`src/rtl/branch_resolve_bht.sv`:
```
// Branch resolve unit with a direct-mapped 2-bit BHT and resolve/mispredict statistics.
// Operands are compared at full XLEN; results are registered single-cycle pulses.
module branch_resolve_bht #(
  parameter int XLEN      = 32,
  parameter int BHT_DEPTH = 64,
  parameter int CNT_W     = 32
) (
  input  logic             clk,
  input  logic             rst,
  input  logic [XLEN-1:0]  if_pc,
  output logic             if_pred_taken,
  input  logic             ex_valid,
  input  logic [XLEN-1:0]  ex_pc,
  input  logic [XLEN-1:0]  ex_rs1,
  input  logic [XLEN-1:0]  ex_rs2,
  input  logic [2:0]       ex_funct3,
  input  logic             ex_pred_taken,
  input  logic             stat_clear,
  output logic             res_valid,
  output logic             res_taken,
  output logic             res_mispredict,
  output logic             res_illegal,
  output logic [CNT_W-1:0] stat_branches,
  output logic [CNT_W-1:0] stat_mispredicts
);

  localparam int IDX_W = $clog2(BHT_DEPTH);
  localparam logic [CNT_W-1:0] CNT_ONE = CNT_W'(1);

  logic [1:0]       r_bht [BHT_DEPTH];
  logic             r_resValid;
  logic             r_resTaken;
  logic             r_resMispredict;
  logic             r_resIllegal;
  logic [CNT_W-1:0] r_statBranches;
  logic [CNT_W-1:0] r_statMispredicts;

  logic [IDX_W-1:0] w_ifIdx;
  logic [IDX_W-1:0] w_exIdx;
  logic             w_eq;
  logic             w_slt;
  logic             w_ult;
  logic             w_cond;
  logic             w_illegal;
  logic             w_update;
  logic             w_mispredict;
  logic [1:0]       w_ctrCur;
  logic [1:0]       w_ctrNext;
  logic             w_unused;

  // Only the word-aligned index bits address the table; higher PC bits alias.
  assign w_ifIdx  = if_pc[IDX_W+1:2];
  assign w_exIdx  = ex_pc[IDX_W+1:2];
  assign w_unused = ^{if_pc[XLEN-1:IDX_W+2], if_pc[1:0], ex_pc[XLEN-1:IDX_W+2], ex_pc[1:0]};

  assign w_eq  = (ex_rs1 == ex_rs2);
  assign w_slt = ($signed(ex_rs1) < $signed(ex_rs2));
  assign w_ult = (ex_rs1 < ex_rs2);

  always_comb begin
    w_cond    = 1'b0;
    w_illegal = 1'b0;
    case (ex_funct3)
      3'b000:  w_cond = w_eq;
      3'b001:  w_cond = !w_eq;
      3'b100:  w_cond = w_slt;
      3'b101:  w_cond = !w_slt;
      3'b110:  w_cond = w_ult;
      3'b111:  w_cond = !w_ult;
      default: w_illegal = 1'b1;
    endcase
  end

  assign w_update     = ex_valid && !w_illegal;
  assign w_mispredict = w_cond ^ ex_pred_taken;
  assign w_ctrCur     = r_bht[w_exIdx];

  // Saturating 2-bit counter step toward the resolved direction.
  always_comb begin
    w_ctrNext = w_ctrCur;
    if (w_cond) begin
      if (w_ctrCur != 2'b11) w_ctrNext = w_ctrCur + 2'd1;
    end else begin
      if (w_ctrCur != 2'b00) w_ctrNext = w_ctrCur - 2'd1;
    end
  end

  always_ff @(posedge clk) begin
    if (rst) begin
      r_resValid        <= 1'b0;
      r_resTaken        <= 1'b0;
      r_resMispredict   <= 1'b0;
      r_resIllegal      <= 1'b0;
      r_statBranches    <= '0;
      r_statMispredicts <= '0;
      for (int i = 0; i < BHT_DEPTH; i++) r_bht[i] <= 2'b01;
    end else begin
      r_resValid      <= ex_valid;
      r_resTaken      <= w_update && w_cond;
      r_resMispredict <= w_update && w_mispredict;
      r_resIllegal    <= ex_valid && w_illegal;
      if (w_update) r_bht[w_exIdx] <= w_ctrNext;
      // A clear wins over any increment arriving in the same cycle.
      if (stat_clear) begin
        r_statBranches    <= '0;
        r_statMispredicts <= '0;
      end else if (w_update) begin
        r_statBranches <= r_statBranches + CNT_ONE;
        if (w_mispredict) r_statMispredicts <= r_statMispredicts + CNT_ONE;
      end
    end
  end

  assign if_pred_taken    = r_bht[w_ifIdx][1];
  assign res_valid        = r_resValid;
  assign res_taken        = r_resTaken;
  assign res_mispredict   = r_resMispredict;
  assign res_illegal      = r_resIllegal;
  assign stat_branches    = r_statBranches;
  assign stat_mispredicts = r_statMispredicts;

endmodule

```
`config.mk`:
```
export PLATFORM = asap7
export DESIGN_NAME = branch_resolve_bht
export DESIGN_NICKNAME = d
export VERILOG_FILES = /design/src/rtl/branch_resolve_bht.sv
export SDC_FILE = /design/constraint.sdc
export NUM_CORES = 1
export LEC_CHECK = 0
export CAP_MARGIN = 20
export CORE_ASPECT_RATIO = 0.6
export CORE_MARGIN = 0.75
export CORE_UTILIZATION = 65
export CORNER = BC
export DETAILED_ROUTE_END_ITERATION = 16
export DONT_BUFFER_PORTS = 1
export PLACE_DENSITY = 0.84
export SLEW_MARGIN = 10
export SYNTH_ARGS = -nofsm -noshare
export SYNTH_HDL_FRONTEND = slang
export SYNTH_SLANG_ARGS = --single-unit
```
`constraint.sdc`:
```
# times in ps, capacitances in fF
create_clock -name clk -period 1070 [get_ports clk]
set_input_delay 53.5 -clock clk [delete_from_list [all_inputs] [get_ports clk]]
set_output_delay 53.5 -clock clk [all_outputs]
set_load 5 [all_outputs]
```
`asap7_excerpts/config.mk`:
```
# Excerpt of asap7/config.mk
# The design's config.mk overrides what is set with ?=.
export DONT_USE_CELLS          = *x1p*_ASAP7* *xp*_ASAP7*
export DONT_USE_CELLS          += SDF* ICG*
export PLACE_DENSITY ?= 0.60
export MIN_ROUTING_LAYER       ?= M2
export MIN_CLK_ROUTING_LAYER   ?= M4
export MAX_ROUTING_LAYER       ?= M7
```
`asap7_excerpts/tech.lef`:
```
# Excerpt of asap7/lef/asap7_tech_1x_201209.lef
LAYER M1
  TYPE ROUTING ;
  DIRECTION VERTICAL ;
  PITCH 0.036 ;
  WIDTH 0.018 ;
END M1
LAYER M2
  TYPE ROUTING ;
  DIRECTION HORIZONTAL ;
  WIDTH 0.018 ;
  PITCH 0.045 0.036 ;
END M2
LAYER M3
  TYPE ROUTING ;
  DIRECTION VERTICAL ;
  PITCH 0.036 ;
  WIDTH 0.018 ;
END M3
LAYER M4
  TYPE ROUTING ;
  DIRECTION HORIZONTAL ;
  PITCH 0.048 ;
  WIDTH 0.024 ;
END M4
LAYER M5
  TYPE ROUTING ;
  DIRECTION VERTICAL ;
  PITCH 0.048 ;
  WIDTH 0.024 ;
END M5
LAYER M6
  TYPE ROUTING ;
  DIRECTION HORIZONTAL ;
  PITCH 0.064 ;
  WIDTH 0.032 ;
END M6
LAYER M7
  TYPE ROUTING ;
  DIRECTION VERTICAL ;
  PITCH 0.064 ;
  WIDTH 0.032 ;
  TYPE ROUTING ;
  DIRECTION VERTICAL ;
END M7
# Excerpt of asap7/lef/asap7sc7p5t_28_R_1x_220121a.lef
SITE asap7sc7p5t
  CLASS CORE ;
  SIZE 0.054 BY 0.270 ;
END asap7sc7p5t
```
`asap7_excerpts/setRC.tcl`:
```
# Excerpt of asap7/setRC.tcl
# kohm/um and fF/um, for estimates until the routed wires are extracted.
set_layer_rc -layer M2 -resistance 4.62311E-02 -capacitance 1.84542E-01
set_layer_rc -layer M3 -resistance 3.63251E-02 -capacitance 1.53955E-01
set_layer_rc -layer M4 -resistance 2.03083E-02 -capacitance 1.89434E-01
set_layer_rc -layer M5 -resistance 1.93005E-02 -capacitance 1.71593E-01
set_layer_rc -layer M6 -resistance 1.18619E-02 -capacitance 1.76146E-01
set_layer_rc -layer M7 -resistance 1.25311E-02 -capacitance 1.47030E-01
set_wire_rc -signal -resistance 3.23151E-02 -capacitance 1.73323E-01
set_wire_rc -clock -resistance 5.13971E-02 -capacitance 1.44549E-01
```
`asap7_excerpts/cells.lib`:
```
/* Parts of the Liberty data used for synthesis and timing (excerpt, values as in the source).
   Cells: for some kinds of gate, the type with the most total area after synthesis of run 1. Some
   cells of the worst setup path after layout of run 1 are included. Delay tables are given for some
   arcs of that path. Units and nominal conditions, the same in each file, are given once.
   Everything else is left out. */
/* asap7/lib/NLDM/asap7sc7p5t_INVBUF_RVT_FF_nldm_220122.lib.gz */
library (asap7sc7p5t_INVBUF_RVT_FF_nldm_211120) {
  delay_model : table_lookup;
  capacitive_load_unit (1,ff);
  leakage_power_unit : "1pW";
  time_unit : "1ps";
  voltage_unit : "1V";
  input_threshold_pct_fall : 50;
  input_threshold_pct_rise : 50;
  nom_temperature : 0;
  nom_voltage : 0.77;
  output_threshold_pct_fall : 50;
  output_threshold_pct_rise : 50;
  slew_lower_threshold_pct_fall : 10;
  slew_lower_threshold_pct_rise : 10;
  slew_upper_threshold_pct_fall : 90;
  slew_upper_threshold_pct_rise : 90;
  operating_conditions (PVT_0P77V_0C) {
    process : 1;
    temperature : 0;
    voltage : 0.77;
  }
  lu_table_template (delay_template_7x7_x1) {
    variable_1 : input_net_transition;
    variable_2 : total_output_net_capacitance;
  }
  cell (INVx1_ASAP7_75t_R) {
    area : 0.04374;
    leakage_power () {
      value : 32.6162;
    }
    pin (Y) {
      direction : output;
      function : "!A";
      timing () {
        related_pin : "A";
        timing_sense : negative_unate;
        timing_type : combinational;
        cell_fall (delay_template_7x7_x1) {
          index_1 ("5, 10, 20, 40, 80, 160, 320");
          index_2 ("0.72, 1.44, 2.88, 5.76, 11.52, 23.04, 46.08");
          values ( \
            "4.69356, 6.37879, 9.72935, 16.3992, 29.7051, 56.2699, 109.458", \
            "5.91043, 7.93671, 11.3697, 17.9746, 31.2557, 57.8164, 110.967", \
            "7.4414, 10.1602, 14.3589, 21.2492, 34.4354, 61.0358, 114.182", \
            "9.35102, 13.0167, 18.6943, 27.2499, 40.9069, 67.4718, 120.526", \
            "11.6061, 16.525, 24.021, 35.6269, 53.035, 80.1167, 133.667", \
            "14.0438, 20.6049, 30.6629, 45.8437, 69.4384, 104.651, 159.314", \
            "15.9662, 24.7547, 38.2493, 58.9832, 90.5531, 137.12, 207.424" \
          );
        }
      }
    }
    pin (A) {
      direction : input;
      capacitance : 0.683716;
    }
  }
}
/* asap7/lib/NLDM/asap7sc7p5t_OA_RVT_FF_nldm_211120.lib.gz */
library (asap7sc7p5t_OA_RVT_FF_nldm_211120) {
  cell (OA21x2_ASAP7_75t_R) {
    area : 0.10206;
    leakage_power () {
      value : 118.393;
    }
    pin (Y) {
      direction : output;
      function : "(A1 * B) + (A2 * B)";
    }
    pin (A1) {
      direction : input;
      capacitance : 0.618357;
    }
    pin (A2) {
      direction : input;
      capacitance : 0.64849;
    }
    pin (B) {
      direction : input;
      capacitance : 0.636321;
    }
  }
}
/* asap7/lib/NLDM/asap7sc7p5t_SIMPLE_RVT_FF_nldm_211120.lib.gz */
library (asap7sc7p5t_SIMPLE_RVT_FF_nldm_250407) {
  lu_table_template (delay_template_7x7) {
    variable_1 : input_net_transition;
    variable_2 : total_output_net_capacitance;
  }
  cell (AND3x1_ASAP7_75t_R) {
    area : 0.08748;
    pin (Y) {
      direction : output;
      function : "(A * B * C)";
      timing () {
        related_pin : "B";
        timing_sense : positive_unate;
        timing_type : combinational;
        cell_fall (delay_template_7x7) {
          index_1 ("5, 10, 20, 40, 80, 160, 320");
          index_2 ("0.72, 1.44, 2.88, 5.76, 11.52, 23.04, 46.08");
          values ( \
            "10.8454, 12.7687, 16.2732, 23.0114, 36.3537, 62.9726, 116.187", \
            "12.4947, 14.4225, 17.9346, 24.6822, 38.0235, 64.6579, 117.846", \
            "15.1641, 17.1399, 20.6945, 27.4595, 40.8074, 67.4398, 120.656", \
            "18.8253, 20.8739, 24.4796, 31.3095, 44.6898, 71.3303, 124.556", \
            "23.7961, 25.9827, 29.6995, 36.5348, 49.9516, 76.6441, 129.84", \
            "30.5051, 32.9509, 36.8865, 43.797, 57.201, 83.882, 137.18", \
            "39.6131, 42.4419, 46.8065, 54.0405, 67.4472, 94.164, 147.423" \
          );
        }
      }
    }
    pin (A) {
      direction : input;
      capacitance : 0.653322;
    }
    pin (B) {
      direction : input;
      capacitance : 0.612447;
    }
    pin (C) {
      direction : input;
      capacitance : 0.645417;
    }
  }
  cell (OR3x1_ASAP7_75t_R) {
    area : 0.08748;
    cell_leakage_power : 72.8067;
    leakage_power () {
      value : 72.8067;
    }
    pin (Y) {
      direction : output;
      function : "(A) + (B) + (C)";
    }
    pin (A) {
      direction : input;
      capacitance : 0.653695;
    }
    pin (B) {
      direction : input;
      capacitance : 0.613187;
    }
    pin (C) {
      direction : input;
      capacitance : 0.646268;
    }
  }
  cell (OR4x1_ASAP7_75t_R) {
    area : 0.10206;
    pin (Y) {
      direction : output;
      function : "(A) + (B) + (C) + (D)";
      timing () {
        related_pin : "D";
        timing_sense : positive_unate;
        timing_type : combinational;
        cell_fall (delay_template_7x7) {
          index_1 ("5, 10, 20, 40, 80, 160, 320");
          index_2 ("0.72, 1.44, 2.88, 5.76, 11.52, 23.04, 46.08");
          values ( \
            "25.4774, 28.3551, 33.0621, 40.9857, 55.1036, 82.0395, 135.341", \
            "26.2724, 29.148, 33.85, 41.7729, 55.8902, 82.8226, 136.125", \
            "27.7786, 30.6621, 35.3639, 43.2724, 57.4055, 84.3501, 137.654", \
            "30.1552, 33.0999, 37.8695, 45.8455, 59.9948, 86.9274, 140.229", \
            "33.5614, 36.5843, 41.473, 49.6212, 63.9987, 91.0379, 144.367", \
            "39.403, 42.5948, 47.7187, 56.1561, 70.6351, 97.8213, 151.307", \
            "50.4451, 53.9127, 59.4377, 68.282, 83.3181, 110.779, 164.325" \
          );
        }
      }
    }
    pin (A) {
      direction : input;
      capacitance : 0.65693;
    }
    pin (B) {
      direction : input;
      capacitance : 0.613645;
    }
    pin (C) {
      direction : input;
      capacitance : 0.612334;
    }
    pin (D) {
      direction : input;
      capacitance : 0.630443;
    }
  }
}
/* asap7/lib/NLDM/asap7sc7p5t_SEQ_RVT_FF_nldm_220123.lib */
library (asap7sc7p5t_SEQ_RVT_FF_nldm_220123) {
  cell (DFFHQNx1_ASAP7_75t_R) {
    area : 0.2916;
    leakage_power () {
      value : 150.698;
    }
    pin (QN) {
      direction : output;
      function : "IQN";
    }
    pin (CLK) {
      direction : input;
      capacitance : 0.52201;
    }
    pin (D) {
      direction : input;
      capacitance : 0.62135;
    }
    ff (IQN,IQNN) {
      clocked_on : "CLK";
      next_state : "!D";
    }
  }
}
```
# The excerpt's cells in the synthesized netlist of run 1
[synth_cell_usage] cell="DFFHQNx1" n=196 area_um2=57.154
[synth_cell_usage] cell="OR3x1" n=194 area_um2=16.971
[synth_cell_usage] cell="INVx1" n=356 area_um2=15.571
[synth_cell_usage] cell="OA21x2" n=73 area_um2=7.450
[synth_cell_usage] cell="AND3x1" n=62 area_um2=5.424
[synth_cell_usage] cell="OR4x1" n=37 area_um2=3.776
[synth_cell_usage] cell="other types (34)" n=663 area_um2=72.361
[synth_cell_usage] cell="all cells" n=1581 area_um2=178.707

# Slew, load and delay along the final worst setup path of run 1
# With extracted wires. A load is pins plus wire; the timer also models wire resistance, so a delay can differ from the table's value at that load.
[layout_path_start] path_kind="register to register" launch_clock_arrival_ps=61.9
[layout_arcs] cell="DFFHQNx1" pins="CLK -> QN" edge_in_out="rise -> fall" input_wire_delay_ps=0.0 input_transition_ps=13.3 load_fF=5.00 arc_delay_ps=50.3 out_arrival_ps=112.2
[layout_arcs] cell="OR5x1" pins="B -> Y" edge_in_out="fall -> fall" input_wire_delay_ps=0.5 input_transition_ps=36.5 load_fF=2.38 arc_delay_ps=40.4 out_arrival_ps=153.1
[layout_arcs] cell="OR3x1" pins="C -> Y" edge_in_out="fall -> fall" input_wire_delay_ps=0.3 input_transition_ps=21.0 load_fF=3.36 arc_delay_ps=30.4 out_arrival_ps=183.8
[layout_arcs] cell="OR3x1" pins="C -> Y" edge_in_out="fall -> fall" input_wire_delay_ps=0.1 input_transition_ps=22.3 load_fF=4.01 arc_delay_ps=32.2 out_arrival_ps=216.1
[layout_arcs] cell="OR4x1" pins="D -> Y" edge_in_out="fall -> fall" input_wire_delay_ps=0.4 input_transition_ps=25.8 load_fF=4.72 arc_delay_ps=40.5 out_arrival_ps=257.0
[layout_arcs] cell="OR3x1" pins="C -> Y" edge_in_out="fall -> fall" input_wire_delay_ps=1.2 input_transition_ps=32.5 load_fF=1.49 arc_delay_ps=26.7 out_arrival_ps=284.8
[layout_arcs] cell="OR3x1" pins="C -> Y" edge_in_out="fall -> fall" input_wire_delay_ps=0.1 input_transition_ps=12.9 load_fF=5.61 arc_delay_ps=34.6 out_arrival_ps=319.6
[layout_arcs] cell="OR4x1" pins="D -> Y" edge_in_out="fall -> fall" input_wire_delay_ps=0.5 input_transition_ps=33.8 load_fF=12.03 arc_delay_ps=59.3 out_arrival_ps=379.4
[layout_arcs] cell="NOR2x2" pins="B -> Y" edge_in_out="fall -> rise" input_wire_delay_ps=2.0 input_transition_ps=69.6 load_fF=3.96 arc_delay_ps=21.0 out_arrival_ps=402.4
[layout_arcs] cell="INVx1" pins="A -> Y" edge_in_out="rise -> fall" input_wire_delay_ps=0.2 input_transition_ps=28.3 load_fF=2.12 arc_delay_ps=13.6 out_arrival_ps=416.2
[layout_arcs] cell="OR5x1" pins="E -> Y" edge_in_out="fall -> fall" input_wire_delay_ps=0.1 input_transition_ps=17.3 load_fF=0.75 arc_delay_ps=33.5 out_arrival_ps=449.8
[layout_arcs] cell="AND3x1" pins="B -> Y" edge_in_out="fall -> fall" input_wire_delay_ps=0.1 input_transition_ps=12.6 load_fF=0.72 arc_delay_ps=13.2 out_arrival_ps=463.1
[layout_capture] t_arrival_ps=463.1 required_time_ps=1129.7 slack_ps=666.6

==> impl_metrics.json, run 1 <==
{
  "grt_max_degree": 132,
  "core-area_um2": 271.4,
  "p_switching_mw": 0.2000,
  "drtAntennaViolNets": 0,
  "die_area_um2": 328.6,
  "drt-total-wl_mm": 3.679,
  "clkLatencyLatePin_ps": 64,
  "final.setup.tns_ps": 0,
  "ys_warn_count": 1,
  "route.m3.wl_mm": 1.595,
  "cts_root_buffer": "BUFx8",
  "arrival_ps": 463,
  "outcome": "complete, but fails checks",
  "pin_count": 205,
  "hold_violations": 0,
  "finalClockSkew_ps": 8.079,
  "violations": "slew limit",
  "cp-start-kind": "flop",
  "worstSetupPathType": "flop to flop",
  "ys_top_cells_by_area": "DFFHQNx1 (32%), OR3x1 (9.5%), INVx1 (8.7%)",
  "combPwrFrac": 0.115,
  "initial_core_util": 0.6586,
  "total_power_mw": 0.6725,
  "clock_path_buffers": 2,
  "p_clk_frac": 0.471,
  "remaining_drc_errors": 0,
  "fillCellCount": 1355,
  "tightest_slew_ps": 408.3,
  "p_per_area_nw_per_um2": 3629,
  "power.internal_mw": 0.4724,
  "rows": 47,
  "synth_top_area_frac": 0.3198,
  "grtUsageTotal": 0.1335,
  "area.growth.synth_to_final_pct": 3.712,
  "fmax_ghz": 2.479,
  "gp_congestion": 0.5851,
  "via_per_inst": 8.214,
  "netlist-cell-type-count": 40,
  "final_nets": 1656,
  "first_pass_iters": 4,
  "syn_area_um2": 178.7,
  "port_buffers": 0,
  "overflow": 0,
  "power_frac_seq": 0.414,
  "drive_above_1_share": 0.2120,
  "required_ps": 1130,
  "syn_inst": 1581,
  "cts_buffers": 17,
  "crit_path_max_fanout": 12,
  "synth-seq-cells": 196,
  "htree_levels": 4,
  "final_area_um2": 185.3,
  "grt_pass1_wl_mm": 5.810,
  "maxCapViolCount": 0,
  "drt-initial-drc-count": 476,
  "num_vias": 13360,
  "avgSynthCellArea_um2": 0.1130,
  "wl_per_cell_um": 2.261,
  "final-setup-viol-count": 0,
  "cts_tree": "built",
  "yosys.area.top_type": "DFFHQNx1",
  "grt_pass1_vias": 11860,
  "vdd.ir_drop.worst_mv": 2.315,
  "rsz0062_at_grt": "no",
  "m2_length_mm": 1.446,
  "final.period_utilization": 0.3770,
  "place_area_um2": 175.4,
  "worst_setup_path_end_kind": "flop",
  "m4WireLength_um": 519,
  "die_x_um": 22.91,
  "drv_slew": 70,
  "dp_hpwl_mm": 2.509,
  "min_period_ps": 403.4,
  "yosysSeqAreaShare": 0.3198,
  "cts_sinks": 196,
  "fp.dieH_um": 14.34,
  "min_path_type": "input port to flop",
  "switching_share": 0.2973,
  "p_leak_nw": 120.3,
  "path_clk_slew_ps": 14,
  "maxSlewHeadroom": -0.2759,
  "n_antenna_cell": 0,
  "synth_nets": 1717
}
[final cells by class]
class	instances	area [um2]	area share
multi-input combinational	945	99.84	0.5387
inverter	356	15.57	0.08401
sequential	196	57.15	0.3084
clock inverter	15	4.418	0.02384
tap	94	2.741	0.01479
timing repair buffer	4	0.3062	0.001652
clock buffer	17	5.307	0.02863
[cell usage in the layout, fill, tap and decap left out, types with 3 or more instances in the layout]
cell type	netlist	layout
NAND2x1	66	66
DFFHQNx1	196	196
MAJx2	14	14
OR3x1	194	194
XNOR2x2	41	41
INVx6	0	3
AND5x1	3	3
NOR2x1	78	78
AO32x1	7	7
AO22x1	7	7
OR4x1	37	37
AO21x1	85	85
AO31x2	23	23
OR2x2	22	22
AND3x1	62	62
AO221x1	3	3
AND2x2	37	37
OA21x2	73	73
BUFx16f	0	16
OR5x1	15	15
INVx1	356	356
OAI21x1	22	22
OA211x2	47	47
OAI22x1	42	42
AND4x1	26	26
BUFx2	83	3
OA22x2	24	24
[metrics by stage]
step	util	hold WS (ps)	cells	setup WS (ps)
finish	0.6830	7.217	1627	666.6
floorplan	-	45.62	1581	707.9
CTS	0.6830	2.251	1627	668.2
detailed placement	0.6464	47.16	1592	640.1
global route	0.6830	6.040	1627	657.2
global placement	0.6464	47.19	1592	643.3
[power groups by stage]
stage | clock network [mW] | logic (mW) | registers, mW
2_1_floorplan | 0 | 0.0790 | 0.288
3_3_place_gp | 0 | 0.0755 | 0.288
3_5_place_dp | 0 | 0.0762 | 0.288
4_1_cts | 0.317 | 0.0766 | 0.279
5_1_grt | 0.326 | 0.0800 | 0.278
6_report | 0.317 | 0.0774 | 0.278
[metal layers]
metal,global-route usage,up-vias
M6,0.0003857,0
M2,0.3317,7021
M7,0,-
M3,0.2380,1030
M5,0.02997,2
M1,-,5166
M4,0.05532,145
[registers in the layout, summed over array words and instances (netlist names)]
signal,flops
res_mispredict,1
r_bht,128
res_taken,1
stat_mispredicts,32
stat_branches,32
res_illegal,1
res_valid,1
[critical path, cell delays in order, from the launching register on]
cell      delay (ps)
DFFHQNx1          50
OR5x1             40
OR3x1             30
OR3x1             32
OR4x1             40
OR3x1             27
OR3x1             35
OR4x1             59
NOR2x2            21
INVx1             14
OR5x1             34
AND3x1            13
[Yosys cell counts]
cell	number
BUFx3	1
AND2x2	37
OR5x1	15
OR3x2	1
AOI211x1	1
XNOR2x1	1
NOR2x1	78
INVx1	356
NOR2x2	1
AO21x1	85
AO221x1	3
NAND2x1	66
AND5x1	3
BUFx2	83
OA222x2	1
AND3x1	62
AND3x2	1
OA211x2	47
MAJx2	14
XNOR2x2	41
NOR3x1	1
AO32x1	7
OR4x1	37
AOI22x1	1
OR2x2	22
OAI21x1	22
DFFHQNx1	196
OA31x2	1
OA33x2	2
XOR2x2	1
AOI221x1	2
OR3x1	194
OA21x2	73
OAI22x1	42
OA22x2	24
AO31x2	23
AND4x1	26
NAND3x1	1
AO22x1	7
AOI21x1	2
[kinds of logic (layout without fill, tap and decap cells)]
group | Yosys count | after routing | share of synthesized area
adder cells (fa/ha/maj) | 14 | 14 | 0.01028
AND/OR/NAND/NOR | 545 | 545 | 0.2762
XOR/XNOR | 43 | 43 | 0.03867
buffers and inverters | 440 | 392 | 0.1215
flip-flops | 196 | 196 | 0.3198
AO/OA/AOI/OAI | 343 | 343 | 0.2336
[worst paths after layout]
| check | start | endpoint | slack, ps | cells after the start |
|---|---|---|---|---|
| hold / removal | stat_clear | stat_mispredicts[7]$_SDFFE_PP0P_ | 7 | 3 |
| hold reg to reg | stat_branches[23]$_SDFFE_PP0P_ | stat_branches[24]$_SDFFE_PP0P_ | 47 | 2 |
| setup / recovery | stat_mispredicts[1]$_SDFFE_PP0P_ | stat_mispredicts[24]$_SDFFE_PP0P_ | 667 | 11 |
| setup reg to reg | stat_mispredicts[1]$_SDFFE_PP0P_ | stat_mispredicts[24]$_SDFFE_PP0P_ | 667 | 11 |
[what timing repair did]
item	in CTS	in global routing
endpoints found under the setup margin	0	0
hold buffers	3	0
setup buffers	0	0
hold endpoints to repair	2	0
resized for setup	0	0
(Power assumes the default switching activity.)
==> run 2, diff against run 1 <==
--- a/config.mk
+++ b/config.mk
@@ -8,11 +8,11 @@
 export CAP_MARGIN = 20
 export CORE_ASPECT_RATIO = 0.6
 export CORE_MARGIN = 0.75
-export CORE_UTILIZATION = 65
+export CORE_UTILIZATION = 58
 export CORNER = BC
 export DETAILED_ROUTE_END_ITERATION = 16
 export DONT_BUFFER_PORTS = 1
-export PLACE_DENSITY = 0.84
+export PLACE_DENSITY = 0.79
 export SLEW_MARGIN = 10
 export SYNTH_ARGS = -nofsm -noshare
 export SYNTH_HDL_FRONTEND = slang
==> constraint.sdc (replaced) <==
# times in ps, capacitances in fF
create_clock -name clk -period 340 [get_ports clk]
set_input_delay 17 -clock clk [delete_from_list [all_inputs] [get_ports clk]]
set_output_delay 17 -clock clk [all_outputs]
set_load 5 [all_outputs]
==> impl_metrics.json, run 2 (synthesis results as in run 1) <==
{
  "initial_core_util": 0.5851,
  "cts_tree": "built",
  "drtAntennaViolNets": 0,
  "grt_max_degree": 130,
  "maxCapViolCount": 0,
  "top_register": "r_bht",
  "worst_setup_path_end_kind": "flop",
  "die_x_um": 24.16,
  "m4WireLength_um": 504,
  "n_antenna_cell": 0,
  "remaining_drc_errors": 0,
  "total_power_mw": 2.133,
  "port_buffers": 0,
  "grt_pass1_wl_mm": 5.896,
  "final_nets": 1714,
  "num_vias": 13470,
  "route.m3.wl_mm": 1.649,
  "rsz0062_at_grt": "no",
  "outcome": "finished, final reports clean",
  "finalClockSkew_ps": 6.159,
  "vdd.ir_drop.worst_mv": 4.467,
  "mostFrequentLayoutCells": "INVx1 (355), DFFHQNx1 (196), OR3x1 (193), AO21x1 (85), NOR2x1 (77)",
  "gp_congestion": 0.5635,
  "rows": 50,
  "cts_root_buffer": "BUFx8",
  "fmax_ghz": 3.024,
  "dp_slack_ps": 4.213,
  "tightest_slew_ps": 153.5,
  "drt-total-wl_mm": 3.821,
  "drive_above_1_share": 0.2432,
  "final.period_utilization": 0.9726,
  "post-cts-setup-buffers": 0,
  "via_per_inst": 7.963,
  "core-area_um2": 305.5,
  "clkLatencyLatePin_ps": 62,
  "hold_violations": 0,
  "highest_layer": "M6",
  "drt-initial-drc-count": 360,
  "layout_commonest_cell": "INVx1",
  "required_ps": 397,
  "final-setup-viol-count": 0,
  "grt_pass1_vias": 11900,
  "largest_register_ffs": 128,
  "drv_slew": 0,
  "min_path_type": "input port to flop",
  "wl_per_cell_um": 2.260,
  "overflow": 0,
  "min_period_ps": 330.7,
  "crit_path_max_fanout": 7,
  "grtUsageTotal": 0.1247,
  "area.growth.synth_to_final_pct": 6.771,
  "first_pass_iters": 4,
  "clock_path_buffers": 2,
  "dp_hpwl_mm": 2.703,
  "cts_buffers": 17,
  "worst_slack_ps": 9.314,
  "final.setup.tns_ps": 0,
  "htree_levels": 4,
  "dp_cells": 1643,
  "p_leak_nw": 128.2,
  "worstSetupPathType": "flop to flop",
  "die_area_um2": 364.8,
  "m2_length_mm": 1.532,
  "fp.dieH_um": 15.10,
  "maxSlewHeadroom": 0.5202,
  "layout.cells.non_filler": 1691,
  "p_per_area_nw_per_um2": 11180,
  "cp-start-kind": "flop",
  "cts_sinks": 196,
  "arrival_ps": 388,
  "path_clk_slew_ps": 12,
  "pin_count": 205
}
-- run 2: cell count changes in the layout (fill, tap and decap cells not counted), sizes merged --
cell and delta:
BUF +60, CKINVDC -3, INV +1
-- run 2: path summary, 6_finish.rpt --
| path | depth (start not counted) | slack [ps] | to | startpoint |
|---|---|---|---|---|
| worst max register to register | 11 | 9 | stat_mispredicts[24]$_SDFFE_PP0P_ | stat_mispredicts[1]$_SDFFE_PP0P_ |
| worst min-delay path | 5 | 6 | res_illegal$_SDFF_PP0_ | ex_funct3[2] |
| worst min register to register | 2 | 44 | stat_branches[30]$_SDFFE_PP0P_ | stat_branches[29]$_SDFFE_PP0P_ |
| worst max-delay path | 11 | 9 | stat_mispredicts[24]$_SDFFE_PP0P_ | stat_mispredicts[1]$_SDFFE_PP0P_ |
-- run 2: critical path: stages (launching register included) --
cell      delay [ps]
DFFHQNx1          38
OR5x1             41
OR3x1             25
OR3x1             24
OR4x1             29
OR3x1             24
OR3x2             33
OR4x2             43
NOR2x2            15
INVx2              8
OR5x1             31
AND3x1            13
-- run 2: per-stage QoR --
step	utilization	hold slack, ps	area, um2
2_1_floorplan	-	17.00	178.9
5_1_grt	0.6247	3.543	190.8
3_3_place_gp	0.5908	18.50	180.5
6_report	0.6247	5.598	190.8
3_5_place_dp	0.5908	18.64	180.5
4_1_cts	0.6244	2.566	190.7
-- run 2: timing repair --
action                                  in CTS  in global routing
hold endpoints to repair                   140                  0
hold buffers                                16                  0
endpoints found under the setup margin       0                  3
-- run 2: routing by layer --
| layer | up-vias | global-route usage |
|---|---|---|
| M6 | 0 | 0 |
| M2 | 7042 | 0.3094 |
| M1 | 5283 | - |
| M3 | 994 | 0.2263 |
| M5 | 2 | 0.02682 |
| M4 | 144 | 0.04806 |
| M7 | - | 0 |
-- run 2: power by group --
group,internal [mW],switching [mW]
Clock,0.538,0.438
Combinational,0.121,0.160
Sequential,0.874,0.00271
-- run 2: area by class of cell --
cell class,instances,area [um2]
multi-input combinational,945,99.93
clock inverter,13,3.135
tap,100,2.916
clock buffer,19,5.861
fill,1552,114.6
inverter,356,15.59
sequential,196,57.15
timing repair buffer,62,6.226
==> run 3, diff against run 2 <==
--- a/config.mk
+++ b/config.mk
@@ -7,7 +7,6 @@
 export LEC_CHECK = 0
 export CAP_MARGIN = 20
 export CORE_ASPECT_RATIO = 0.6
-export CORE_MARGIN = 0.75
 export CORE_UTILIZATION = 58
 export CORNER = BC
 export DETAILED_ROUTE_END_ITERATION = 16
==> constraint.sdc (replaced) <==
# times in ps, capacitances in fF
create_clock -name clk -period 285 [get_ports clk]
set_input_delay 14.25 -clock clk [delete_from_list [all_inputs] [get_ports clk]]
set_output_delay 14.25 -clock clk [all_outputs]
set_load 5 [all_outputs]
==> impl_metrics.json, run 3 (synthesis results as in run 1) <==
{
  "maxCapViolCount": 0,
  "worstSetupPathType": "flop to flop",
  "clock_path_buffers": 2,
  "area.growth.synth_to_final_pct": 20.44,
  "cts_sinks": 196,
  "p_leak_nw": 160.7,
  "final_nets": 2042,
  "worst_slack_ps": -29.29,
  "outcome": "complete, but fails checks",
  "worst_setup_path_end_kind": "flop",
  "cts_buffers": 17,
  "wl_per_cell_um": 2.138,
  "cp-start-kind": "flop",
  "fillCellCount": 1405,
  "port_buffers": 0,
  "core-area_um2": 305.5,
  "htree_levels": 4,
  "drtAntennaViolNets": 0,
  "p_per_area_nw_per_um2": 11830,
  "dp_hpwl_mm": 2.820,
  "die_x_um": 24.66,
  "vdd.ir_drop.worst_mv": 5.706,
  "gp_congestion": 0.5806,
  "remaining_drc_errors": 0,
  "grt_pass1_wl_mm": 6.751,
  "cts_tree": "built",
  "grt_max_degree": 132,
  "arrival_ps": 365,
  "largest_register_ffs": 128,
  "fmax_ghz": 3.182,
  "n_antenna_cell": 0,
  "top_register": "r_bht",
  "holdWs_ps": 4.766,
  "layout.cells.non_filler": 2019,
  "place_area_um2": 184.0,
  "dp_cells": 1680,
  "rsz0062_at_grt": "yes",
  "total_power_mw": 2.546,
  "min_period_ps": 314.3,
  "grtUsageTotal": 0.1341,
  "finalClockSkew_ps": 7.991,
  "hold_violations": 0,
  "path_clk_slew_ps": 12,
  "via_per_inst": 7.517,
  "overflow": 0,
  "violations": "setup timing",
  "crit_path_max_fanout": 4,
  "required_ps": 336,
  "maxSlewHeadroom": 0.2381,
  "clkLatencyLatePin_ps": 63,
  "min_path_type": "input port to flop",
  "tightest_slew_ps": 243.8,
  "layout_commonest_cell": "INVx1",
  "fp.dieH_um": 15.60,
  "drive_above_1_share": 0.3731,
  "r2r_slack_ps": -29,
  "final.period_utilization": 1.103,
  "grt_pass1_vias": 13920,
  "final-setup-viol-count": 21,
  "drt-initial-drc-count": 352,
  "drv_slew": 0,
  "die_area_um2": 384.6,
  "mostFrequentLayoutCells": "INVx1 (354), BUFx2 (297), DFFHQNx1 (196), OR3x1 (193), AO21x1 (85)",
  "num_vias": 15180,
  "first_pass_iters": 4,
  "drt-total-wl_mm": 4.316,
  "initial_core_util": 0.5851,
  "final_area_um2": 215.2,
  "rows": 50,
  "cts_root_buffer": "BUFx8",
  "pin_count": 205,
  "utilization": 0.7046
}
==> run 3: power by group <==
| group | switching [mW] | internal, mW | total, mW | leakage, nW |
|---|---|---|---|---|
| sequential | 0.00310 | 1.04 | 1.05 | 29.7 |
| combinational | 0.184 | 0.160 | 0.344 | 124 |
| clock | 0.491 | 0.664 | 1.16 | 7.31 |
| total | 0.678 | 1.87 | 2.55 | 161 |
==> run 3: repair_timing <==
item	in CTS	in global routing
resized for setup	2	3
hold endpoints to repair	141	0
setup buffers	8	4
hold buffers	297	0
setup endpoints to repair	22	25
pin swaps	30	11
==> run 3: area by class of cell <==
type	count	area, um2	share of cell area
tap	100	2.916	0.01355
clock buffer	22	6.328	0.02940
sequential	196	57.15	0.2655
clock inverter	10	2.202	0.01023
multi-input combinational	945	99.93	0.4643
inverter	356	15.60	0.07248
timing repair buffer	390	31.10	0.1445
==> run 3: per-stage QoR <==
| stage | worst slack, ps | TNS [ps] |
|---|---|---|
| floorplan | -65.00 | -1193 |
| global placement | -41.69 | -1147 |
| detailed placement | -46.45 | -1448 |
| CTS | -28.21 | -429.2 |
| global route | -39.86 | -641.1 |
| finish | -29.29 | -455.2 |
==> run 3: path summary, 6_finish.rpt <==
check	start	endpoint	cells after the start
setup / recovery	stat_branches[9]$_SDFFE_PP0P_	stat_branches[28]$_SDFFE_PP0P_	11
hold / removal	ex_pc[3]	r_bht[60][1]$_SDFFCE_PN0P_	3
setup reg to reg	stat_branches[9]$_SDFFE_PP0P_	stat_branches[28]$_SDFFE_PP0P_	11
hold reg to reg	stat_branches[30]$_SDFFE_PP0P_	stat_branches[30]$_SDFFE_PP0P_	2
==> run 3: layer usage <==
layer,share of wire,wire (um),up-vias,track usage
M6,0,0,0,0
M3,0.46,1980,1147,0.2607
M5,0.039,169,2,0.03502
M4,0.14,602,167,0.04702
M7,0,0,-,0
M1,-,-,5939,-
M2,0.36,1563,7922,0.3118
==> run 3: critical path: stages, from the launching register on <==
cell,delay (ps)
DFFHQNx1,38
OR4x1,27
OR4x1,27
OR5x1,29
OR3x1,23
OR2x2,20
OR4x1,26
OR3x1,24
OR3x2,30
OR4x1,29
NAND2x1,9
AND3x2,21
